--- config.mk ---
export PLATFORM = ihp-sg13g2
export DESIGN_NAME = shift_exec_unit
export DESIGN_NICKNAME = d
export VERILOG_FILES = /design/src/rtl/shift_exec_unit.sv
export SDC_FILE = /design/constraint.sdc
export NUM_CORES = 1
export LEC_CHECK = 0
export BUFFER_PORTS_ARGS = -buffer_cell sg13g2_buf_1
export CORE_ASPECT_RATIO = 1.4
export CORE_MARGIN = 24
export CORE_UTILIZATION = 40
export CTS_CLUSTER_DIAMETER = 50
export DETAILED_ROUTE_END_ITERATION = 6
export MAX_ROUTING_LAYER = Metal4
export PLACE_DENSITY = 0.63
export SLEW_MARGIN = 30
export SYNTH_ARGS = -nofsm -noshare
export SYNTH_HDL_FRONTEND = slang
export SYNTH_SLANG_ARGS = --single-unit
--- constraint.sdc ---
create_clock -name clk -period 3.6 [get_ports clk]
set_input_delay 0.36 -clock clk [delete_from_list [all_inputs] [get_ports clk]]
set_output_delay 0.36 -clock clk [all_outputs]
set_load 0.01 [all_outputs]
--- src/rtl/shift_exec_unit.sv ---
// shift_exec_unit: regfile sequencer feeding an external shift-left stage and writing back its result
module shift_exec_unit #(
    parameter int NREG = 8,
    parameter int AW   = 3
) (
    input  logic          clk,
    input  logic          rst_n,
    input  logic          cmd_valid,
    output logic          cmd_ready,
    input  logic [AW-1:0] cmd_src,
    input  logic [AW-1:0] cmd_dst,
    input  logic [4:0]    cmd_n,
    input  logic          wr_en,
    input  logic [AW-1:0] wr_addr,
    input  logic [31:0]   wr_data,
    input  logic [AW-1:0] rd_addr,
    output logic [31:0]   rd_data,
    output logic [31:0]   shf_rin,
    output logic [4:0]    shf_n,
    input  logic [31:0]   shf_rx,
    output logic          done,
    output logic [AW-1:0] done_dst
);
    typedef enum logic [1:0] {IDLE, FETCH, EXEC, WRITE} state_t;

    state_t        state;
    logic [31:0]   regs [NREG];
    logic [AW-1:0] src;
    logic [AW-1:0] dst;
    logic [4:0]    n;
    logic [31:0]   result;

    assign rd_data = regs[rd_addr];

    // Command sequencer: latch, fetch operand, capture shifter result, write back
    always_ff @(posedge clk or negedge rst_n) begin
        if (!rst_n) begin
            state     <= IDLE;
            for (int i = 0; i < NREG; i++) regs[i] <= '0;
            src       <= '0;
            dst       <= '0;
            n         <= '0;
            result    <= '0;
            shf_rin   <= '0;
            shf_n     <= '0;
            done      <= 1'b0;
            done_dst  <= '0;
            cmd_ready <= 1'b1;
        end else begin
            case (state)
                IDLE: begin
                    if (wr_en) regs[wr_addr] <= wr_data;
                    if (cmd_valid) begin
                        src       <= cmd_src;
                        dst       <= cmd_dst;
                        n         <= cmd_n;
                        cmd_ready <= 1'b0;
                        state     <= FETCH;
                    end
                end
                FETCH: begin
                    shf_rin <= regs[src];
                    shf_n   <= n;
                    state   <= EXEC;
                end
                EXEC: begin
                    result   <= shf_rx;
                    done     <= 1'b1;
                    done_dst <= dst;
                    state    <= WRITE;
                end
                WRITE: begin
                    regs[dst] <= result;
                    done      <= 1'b0;
                    cmd_ready <= 1'b1;
                    state     <= IDLE;
                end
                default: state <= IDLE;
            endcase
        end
    end
endmodule

==> results of run 1 <==
## how the worst max path moves through the flow
stage	startpoint	to	slack, ns	depth (start not counted)
4_1_cts	state[0]	regs[38]	1.36	7
6_report	state[0]	regs[34]	1.32	7
3_5_place_dp	wr_addr[0]	regs[36]	1.26	7
2_1_floorplan	rd_addr[2]	rd_data[0]	2.13	5
5_1_grt	state[0]	regs[40]	1.15	7
3_3_place_gp	wr_addr[0]	regs[38]	1.29	7
## placed cells by master (no fill, tap or decap), types with 37 or more instances in the layout
cell / instances
buf_1: 445
dfrbpq_1: 343
mux2_1: 341
o21ai_1: 194
mux4_1: 128
nand3_1: 66
a21o_1: 65
a21oi_1: 64
nand4_1: 63
or2_1: 63
buf_16: 60
inv_1: 41
nand2b_1: 39
nor2_1: 37
nand2_1: 37
## flip-flops by register name, summed over array words and instances, names as in the netlist
name and cells:
cmd_ready 1, done 1, done_dst 3, dst 3
n 5, regs 256, result 32, shf_n 5
shf_rin 32, src 3, state 2
## routing by layer
layer / up-vias / GRT usage, % / share of wire, %
Metal1: 7722 / - / -
Metal3: 762 / 15.8 / 46
Metal2: 8149 / 23.2 / 48
Metal5: - / - / 0
Metal4: 0 / 0.369 / 5.5
## through the flow
step | instances | hold slack, ns | instance area (um^2) | setup slack [ns] | total power [mW]
floorplan | 1870 | 0.299 | 39200 | 2.13 | 12.4
finish | 2126 | 0.267 | 41400 | 1.32 | 17.2
global route | 2126 | 0.201 | 41400 | 1.15 | 17.8
CTS | 2126 | 0.213 | 41400 | 1.36 | 17.2
global placement | 2056 | 0.290 | 38600 | 1.29 | 13.3
detailed placement | 2056 | 0.292 | 38600 | 1.26 | 13.5
## kinds of logic after synthesis
kind of cell	share of synthesized area (%)
simple gates	10.2
buf+inv	10.4
flops	42.9
mux	28.2
compound gates	8.30
## final cells by class
class                           count  share of cell area [%]
Timing Repair Buffer              453                    7.97
Multi-Input combinational cell   1226                    44.2
Inverter                           34                   0.447
Clock buffer                       62                    6.68
Clock inverter                      8                   0.109
Sequential cell                   343                    40.6
## worst max-delay path, delay by kind of cell, from the launching register on
kind | cells | cell delay [ns]
compound gates | 1 | 0.61
buf+inv | 3 | 0.76
flops | 1 | 0.27
mux | 1 | 0.22
simple gates | 2 | 0.29
## power by group
| group | internal [mW] | switching [mW] |
|---|---|---|
| logic | 2.73 | 2.41 |
| clock network | 2.47 | 1.23 |
| registers | 7.36 | 0.959 |
==> flow_summary_export.csv, run 1 <==
group,metric,value,unit
run_status,outcome,"finished, final reports clean",
setup_path,cp_slowest_cell,"o21ai_1",
global_route,grt_pass1_vias,16726,
clock_network,cts_tree,"done",
setup_path,cp_common_cell,"buf_1",
synthesis,ys_types,31,
worst_hold_path,worstHoldStart,"shf_rx[21]",
layout,fin_util,42.7,%
timing,grt_setup_unrepaired,"false",
worst_hold_path,hold_class,"in -> reg",
clock_network,clk_latency,0.28,ns
layout,fin_nets,2199,
synthesis,synth_fp_nets,1955,
die,die_w,313,um
global_route,grt.overflow.total,0,
placed_design,place_congestion,0.655,
global_route,antenna_found_initial,0,
clock_network,cts.sinks,343,
timing,fin_skew,0.00681,ns
synthesis,synth_largest_area_cell,"dfrbpq_1",
timing,max_slew_margin,68.7,%
drt,wl,99000,um
setup_path,startpoint_type,"register",
synthesis,syn_area,39200,um^2
setup_path,path_cells,"and2_1, buf_1, buf_1, nor2_1, o21ai_1, buf_1, mux2_1",
drt,avgViaCountPerCell,7.82,
timing,setup_tns,0,ns
worst_hold_path,min_to,"result[21]",
timing,drv_fanout,0,
power,ir_drop,5.00,mV
synthesis,ys_seq_area_share,42.9,%
synthesis,yosysMostFrequentCell,"dfrbpq_1",
synthesis,synth_area_leaders,"dfrbpq_1, mux2_1, mux4_1, o21ai_1, buf_16",
layout,syn2layout_area_growth,5.68,%
setup_path,r2r-end,"regs[34]",
drt,wl_per_cell,46.5,um
die,initial_core_util,40.4,%
setup_path,worstSetupEndpointType,"register",
drt,metal2_length,47900,um
die,row_count,97,
setup_path,worstRegToRegCells,7,
synthesis,yosys_warnings,1,
clock_network,root_buffer,"buf_16",
timing,setup_viol,0,
worst_hold_path,hold_depth,2,
timing,min_period,2.28,ns
synthesis,postSynthAreaPerCell,21.0,um^2
drt,drtIter0Drc,1351,
clock_network,numCtsBuffers,56,
placed_design,place_hpwl,76800,um
clock_network,clock_path_buffers,3,
layout,drive_gt1_share,4.28,%
timing,slew_violations,0,
layout,seq_area,16800,um^2
flow_run,maxCapViolations,0,
setup_path,cp_max_fo,8,
clock_network,htreeDepth,3,
drt,via_count,16633,
timing,finalHoldViolCount,0,
layout,num_antenna_cells,0,
layout,multi_input_area,18300,um^2
clock_network,cts_resized,0,
clock_network,ctsHoldBuffers,0,
global_route,grt_pass1_wl,143000,um
setup_path,cp.required,3.76,ns
setup_path,worstPathArrival,2.44,ns
synthesis,syn_inst,1870,
die,dieArea,131000,um^2
power,leakagePower,3730,nW
setup_path,worstSetupPathType,"reg -> reg",
timing,max_freq,438,MHz
layout,fillers,5660,
drt,dr_wl_metal3,45600,um
drt,antenna_left,0,
synthesis,synthFlopType,"dfrbpq_1",
synthesis,synth_top_area_share,42.9,%
setup_path,crit-reg2reg-launch,"state[0]",
synthesis,ys_seq_elements,343,
die,core_area,97000,um^2
setup_path,rrSetupSlack,1.32,ns
clock_network,cts_setup_buffers,0,
setup_path,max_stage_delay,0.61,ns
global_route,grt_usage,13.3,%
global_route,grt_max_degree,9,
power,powerDensity,414,nW/um^2
clock_network,clkTransAtPathRegs,0.02,ns
timing,period_share,63.4,%
placed_design,portBuffers,158,
synthesis,ys_top_cells_by_count,"dfrbpq_1, mux2_1, o21ai_1",
die,num_tap_cells,0,
drt,wl_metal4,5450,um
die,pin_count,159,
timing,tightest_slew,0.785,ns
drt,drc_errors,0,
die,die_h,418,um
drt,first_pass_iters,4,
No activity file was read; power rests on OpenSTA's default activity.
==> run 2: changes to the inputs <==
clock period = 2.3 ns   (was 3.6 ns; I/O delays follow)
==> run 2 against run 1 <==
Die area stayed put. Largest power group unchanged. Flip-flop and latch count stayed put. Sequential share of layout area decreased by 0.80 points. Sequential power up 57%. Largest cell class unchanged.
==> flow_summary_export.csv, run 2 (synthesis gave the netlist of run 1 again) <==
group,metric,value,unit
global_route,grt_pass1_wl,145000,um
layout,syn2layout_area_growth,7.82,%
clock_network,htreeDepth,3,
timing,period_share,80.5,%
placed_design,place_congestion,0.661,
timing,setup_viol,0,
timing,min_period,1.85,ns
drt,first_pass_iters,5,
clock_network,cts.sinks,343,
die,die_w,313,um
timing,max_slew_margin,71.3,%
setup_path,worstSetupEndpointType,"register",
power,ir_drop,8.29,mV
layout,mostFrequentLayoutCells,"buf_1, dfrbpq_1, mux2_1, o21ai_1, mux4_1",
clock_network,ctsHoldBuffers,0,
power,clock_power_share,23.1,%
timing,finalHoldViolCount,0,
layout,num_antenna_cells,0,
placed_design,portBuffers,158,
setup_path,cp.required,2.47,ns
drt,via_count,16772,
die,num_tap_cells,0,
global_route,grt_pass1_vias,16934,
layout,regMostFlops,"regs",
clock_network,cts_setup_buffers,0,
clock_network,clkTransAtPathRegs,0.03,ns
drt,wl_per_cell,46.5,um
clock_network,root_buffer,"buf_16",
clock_network,numCtsBuffers,58,
die,dieArea,131000,um^2
drt,drtIter0Drc,1628,
clock_network,clock_path_buffers,3,
power,powerDensity,653,nW/um^2
layout,layout_commonest_cell,"buf_1",
worst_hold_path,hold_class,"in -> reg",
flow_run,maxCapViolations,0,
placed_design,place_hpwl,78500,um
drt,drc_errors,0,
layout,postLayoutCellArea,42300,um^2
setup_path,worstPathArrival,2.02,ns
die,row_count,97,
global_route,grt.overflow.total,0,
power,p_seq_share,47.3,%
timing,fin_skew,0.00930,ns
die,core_area,97000,um^2
setup_path,worstSetupPathType,"reg -> reg",
drt,avgViaCountPerCell,7.70,
power,leakagePower,3700,nW
setup_path,cp_max_fo,8,
timing,tightest_slew,0.720,ns
global_route,antenna_found_initial,0,
clock_network,clk_latency,0.29,ns
layout,multi_input_area,18300,um^2
timing,hold_ws,0.127,ns
clock_network,cts_resized,0,
timing,slew_violations,0,
power,p_comb_share,29.6,%
setup_path,startpoint_type,"register",
die,initial_core_util,40.4,%
die,pin_count,159,
timing,setup_tns,0,ns
timing,drv_fanout,0,
run_status,outcome,"finished, final reports clean",
layout,top_regs,"regs: 256 flops, result: 32 flops, shf_rin: 32 flops",
placed_design,dpl-instance-area,39100,um^2
global_route,grt_usage,13.6,%
layout,fin_nets,2237,
power,p_int,20.2,mW
timing,max_freq,540,MHz
drt,wl,101000,um
power,power_switching,7.43,mW
layout,drive_gt1_share,6.84,%
drt,metal2_length,48900,um
timing,grt_setup_unrepaired,"false",
power,p_sw_share,26.9,%
global_route,grt_max_degree,9,
drt,wl_metal4,6760,um
layout,fillers,5599,
layout,seq_area,16800,um^2
drt,antenna_left,0,
drt,dr_wl_metal3,45600,um
layout,largest_register_ffs,256,
die,die_h,418,um
clock_network,cts_tree,"done",
[run 2: final timing paths]
path | startpoint | to | slack (ns) | cells after the start
max | state[1] | result[6] | 0.45 | 4
min | cmd_dst[0] | dst[0] | 0.13 | 2
max reg2reg | state[1] | result[6] | 0.45 | 4
min reg2reg | shf_rin[5] | shf_rin[5] | 0.30 | 2
max in group asynchronous | rst_n | result[6] | 0.83 | 5
min in group asynchronous | rst_n | result[1] | 0.44 | 1
[run 2: critical path, stage by stage, from the launching register on]
cell and delay (ns):
dfrbpq_1 0.26, buf_1 0.23, nor2b_1 0.63, buf_1 0.39, mux2_1 0.22
[run 2: final cells by class]
class,count,area share [%]
clock inverter,18,0.300
multi-input combinational,1226,43.4
timing repair buffer,489,8.90
clock buffer,69,7.25
sequential,343,39.7
inverter,34,0.438
[run 2: through the flow]
step	utilization (%)	power, mW	std cells	setup WS (ns)
2_1_floorplan	-	19.4	1870	1.09
3_3_place_gp	40.3	21.0	2091	0.357
3_5_place_dp	40.3	21.2	2092	0.397
4_1_cts	43.6	27.6	2179	0.395
5_1_grt	43.6	28.6	2179	0.281
6_report	43.6	27.6	2179	0.449
[run 2: routing by layer]
layer   up-vias  GRT usage, %  share of wire [%]
Metal4        0         0.796                6.7
Metal5        -             -                  0
Metal1     7819             -                  -
Metal3      802          15.7                 45
Metal2     8151          23.7                 48
[run 2: power by group through the flow]
| stage | Sequential (mW) | Combinational [mW] | Clock, mW |
|---|---|---|---|
| finish | 13.1 | 8.17 | 6.39 |
| global route | 13.3 | 8.74 | 6.62 |
| CTS | 13.0 | 8.17 | 6.38 |
| detailed placement | 13.1 | 8.12 | 0 |
| global placement | 13.0 | 8.03 | 0 |
| floorplan | 12.3 | 7.06 | 0 |
==> run 3: changes to the inputs <==
ABC_AREA = 1   (was not set)
PLACE_DENSITY = 0.66   (was 0.63)
clock period = 1.5 ns   (was 2.3 ns; I/O delays follow)
==> run 3 against run 2 <==
Total power increased by 60%. Clock power increased by 67%. Critical endpoint is now regs[102]. Global-route usage increased by 1.3 points. Final cell count increased by 68%. Largest cell class unchanged. Critical path depth increased by 5. Sequential power increased by 44%. Non-clock buffer count increased by 209. Final area increased by 12%.
==> flow_summary_export.csv, run 3 <==
group,metric,value,unit
power,leakagePower,3510,nW
synthesis,ys_top_cells_by_count,"nand2_1, o21ai_1, dfrbpq_1",
global_route,grt_pass1_wl,167000,um
timing,grt_setup_unrepaired,"true",
clock_network,cts_tree,"done",
setup_path,worstSetupPathType,"reg -> reg",
worst_hold_path,hold_depth,3,
timing,max_slew_margin,87.2,%
timing,tightest_slew,0.322,ns
layout,fin_util,47.6,%
drt,via_count,23260,
drt,drtIter0Drc,1809,
synthesis,yosys_warnings,1,
die,pin_count,159,
worst_hold_path,hold_class,"in -> reg",
global_route,grt_max_degree,9,
layout,regMostFlops,"regs",
synthesis,ys_seq_area_share,41.5,%
setup_path,worstRegToRegCells,9,
power,ir_drop,34.4,mV
synthesis,synth_area_leaders,"dfrbpq_1, nand2_1, o21ai_1, nand3_1, a21oi_1",
synthesis,syn_inst,3121,
clock_network,htreeDepth,3,
clock_network,cts.sinks,343,
power,powerDensity,936,nW/um^2
global_route,grt_usage,14.9,%
setup_path,worstSetupEndpointType,"register",
die,die_h,425,um
clock_network,clk_latency,0.29,ns
drt,drc_errors,0,
synthesis,synth_largest_area_cell,"dfrbpq_1",
flow_run,maxCapViolations,0,
layout,postLayoutCellArea,47400,um^2
run_status,outcome,"finished, final reports clean",
timing,fin_ws,0.0821,ns
drt,first_pass_iters,5,
drt,antenna_left,0,
die,initial_core_util,40.7,%
clock_network,clkTransAtPathRegs,0.02,ns
setup_path,cp.required,1.66,ns
setup_path,worstPathArrival,1.58,ns
layout,fin_nets,3708,
die,dieArea,135000,um^2
setup_path,crit-reg2reg-launch,"state[0]",
drt,wl,113000,um
placed_design,portBuffers,158,
timing,setup_viol,0,
layout,largest_register_ffs,256,
timing,drv_fanout,0,
drt,avgViaCountPerCell,6.36,
placed_design,place_congestion,0.619,
setup_path,cp_max_fo,8,
layout,syn2layout_area_growth,16.9,%
worst_hold_path,worstHoldStart,"shf_rx[29]",
layout,num_antenna_cells,0,
timing,finalHoldViolCount,0,
placed_design,dp_slack,0.0142,ns
synthesis,yosysMostFrequentCell,"nand2_1",
clock_network,clock_path_buffers,3,
layout,top_regs,"regs: 256 flops, result: 32 flops, shf_rin: 32 flops",
synthesis,syn_area,40500,um^2
placed_design,dpl-instance-area,43200,um^2
global_route,grt_pass1_vias,22388,
die,die_w,317,um
timing,max_freq,705,MHz
worst_hold_path,min_to,"result[29]",
synthesis,synth_top_area_share,41.5,%
die,row_count,98,
layout,drive_gt1_share,11.2,%
clock_network,root_buffer,"buf_16",
clock_network,numCtsBuffers,64,
drt,wl_per_cell,30.9,um
layout,layout_commonest_cell,"nand2_1",
synthesis,ys_seq_elements,343,
placed_design,place_hpwl,90500,um
timing,period_share,94.5,%
die,core_area,99600,um^2
synthesis,postSynthAreaPerCell,13.0,um^2
layout,mostFrequentLayoutCells,"nand2_1, buf_1, o21ai_1, dfrbpq_1, inv_1",
global_route,antenna_found_initial,0,
timing,fin_skew,0.00833,ns
timing,slew_violations,0,
timing,min_period,1.42,ns
setup_path,startpoint_type,"register",
synthesis,synthFlopType,"dfrbpq_1",
synthesis,synth_fp_nets,3206,
synthesis,ys_types,25,
global_route,grt.overflow.total,0,
die,num_tap_cells,0,
setup_path,r2r-end,"regs[102]",
setup_path,rrSetupSlack,0.08,ns
==> run 3: cell count changes after synthesis, sizes merged, moves of 63 or more <==
cell	previous run	this run
mux2	341	2
o21ai	194	393
a22oi	0	128
nand2	39	984
or2	63	0
a21o	65	0
inv	34	284
nand4	63	0
nor2	40	148
a21oi	70	209
mux4	128	0
nand3	66	266
==> run 3: cell families after synthesis <==
family / synth area share [%]
AOI/OAI and AO/OA: 16.9
and+or+nand+nor: 29.5
DFF: 41.5
buffers and inverters: 12.0
muxes: 0.0896
==> run 3: how the worst max path moves through the flow <==
stage	from	end	cells past startpoint
finish	state[0]	regs[102]	9
detailed placement	dst[1]	regs[200]	8
floorplan	state[1]	regs[225]	13
global placement	rd_addr[0]	rd_data[17]	11
CTS	rd_addr[0]	rd_data[17]	11
global route	state[1]	regs[220]	11
==> run 3: layout make-up <==
type / instances / area (um^2)
timing repair buffer: 698 / 6490
clock buffer: 79 / 3450
sequential: 343 / 16800
clock inverter: 19 / 138
inverter: 284 / 1620
multi-input combinational: 2232 / 18900
fill: 6156 / 52200
==> run 3: critical path, cell delays in order, from the launching register on <==
cell and delay, ns:
dfrbpq_1 0.18, nand2_2 0.10, buf_4 0.16, buf_4 0.14, nand2_1 0.08, a21oi_2 0.17
buf_2 0.17, buf_2 0.16, nand2_1 0.08, o21ai_1 0.04
==> run 3: layer usage <==
layer | GRT usage (%) | routed length (um)
Metal5 | - | 0
Metal4 | 0.366 | 9050
Metal3 | 17.2 | 51100
Metal2 | 26.5 | 52700
==> run 3: where the power goes <==
part,switching (mW),internal [mW]
logic,9.57,5.21
clock network,3.32,7.41
registers,1.42,17.4
==> run 3: stage by stage <==
stage               cells  hold WS [ns]  power, mW  setup TNS, ns
detailed placement   3523         0.278       33.3              0
finish               3655        0.0384       44.3              0
global placement     3523         0.277       33.2              0
global route         3655       0.00177       46.6       -0.00536
CTS                  3653      0.000149       44.1              0
floorplan            3121         0.247       28.4              0
==> run 3: timing repair <==
| item | in CTS | in global routing |
|---|---|---|
| setup buffers | 0 | 2 |
| gates resized for setup | 0 | 17 |
| setup endpoints to repair | 0 | 67 |
| hold buffers | 32 | 0 |
| hold endpoints to repair | 32 | 0 |
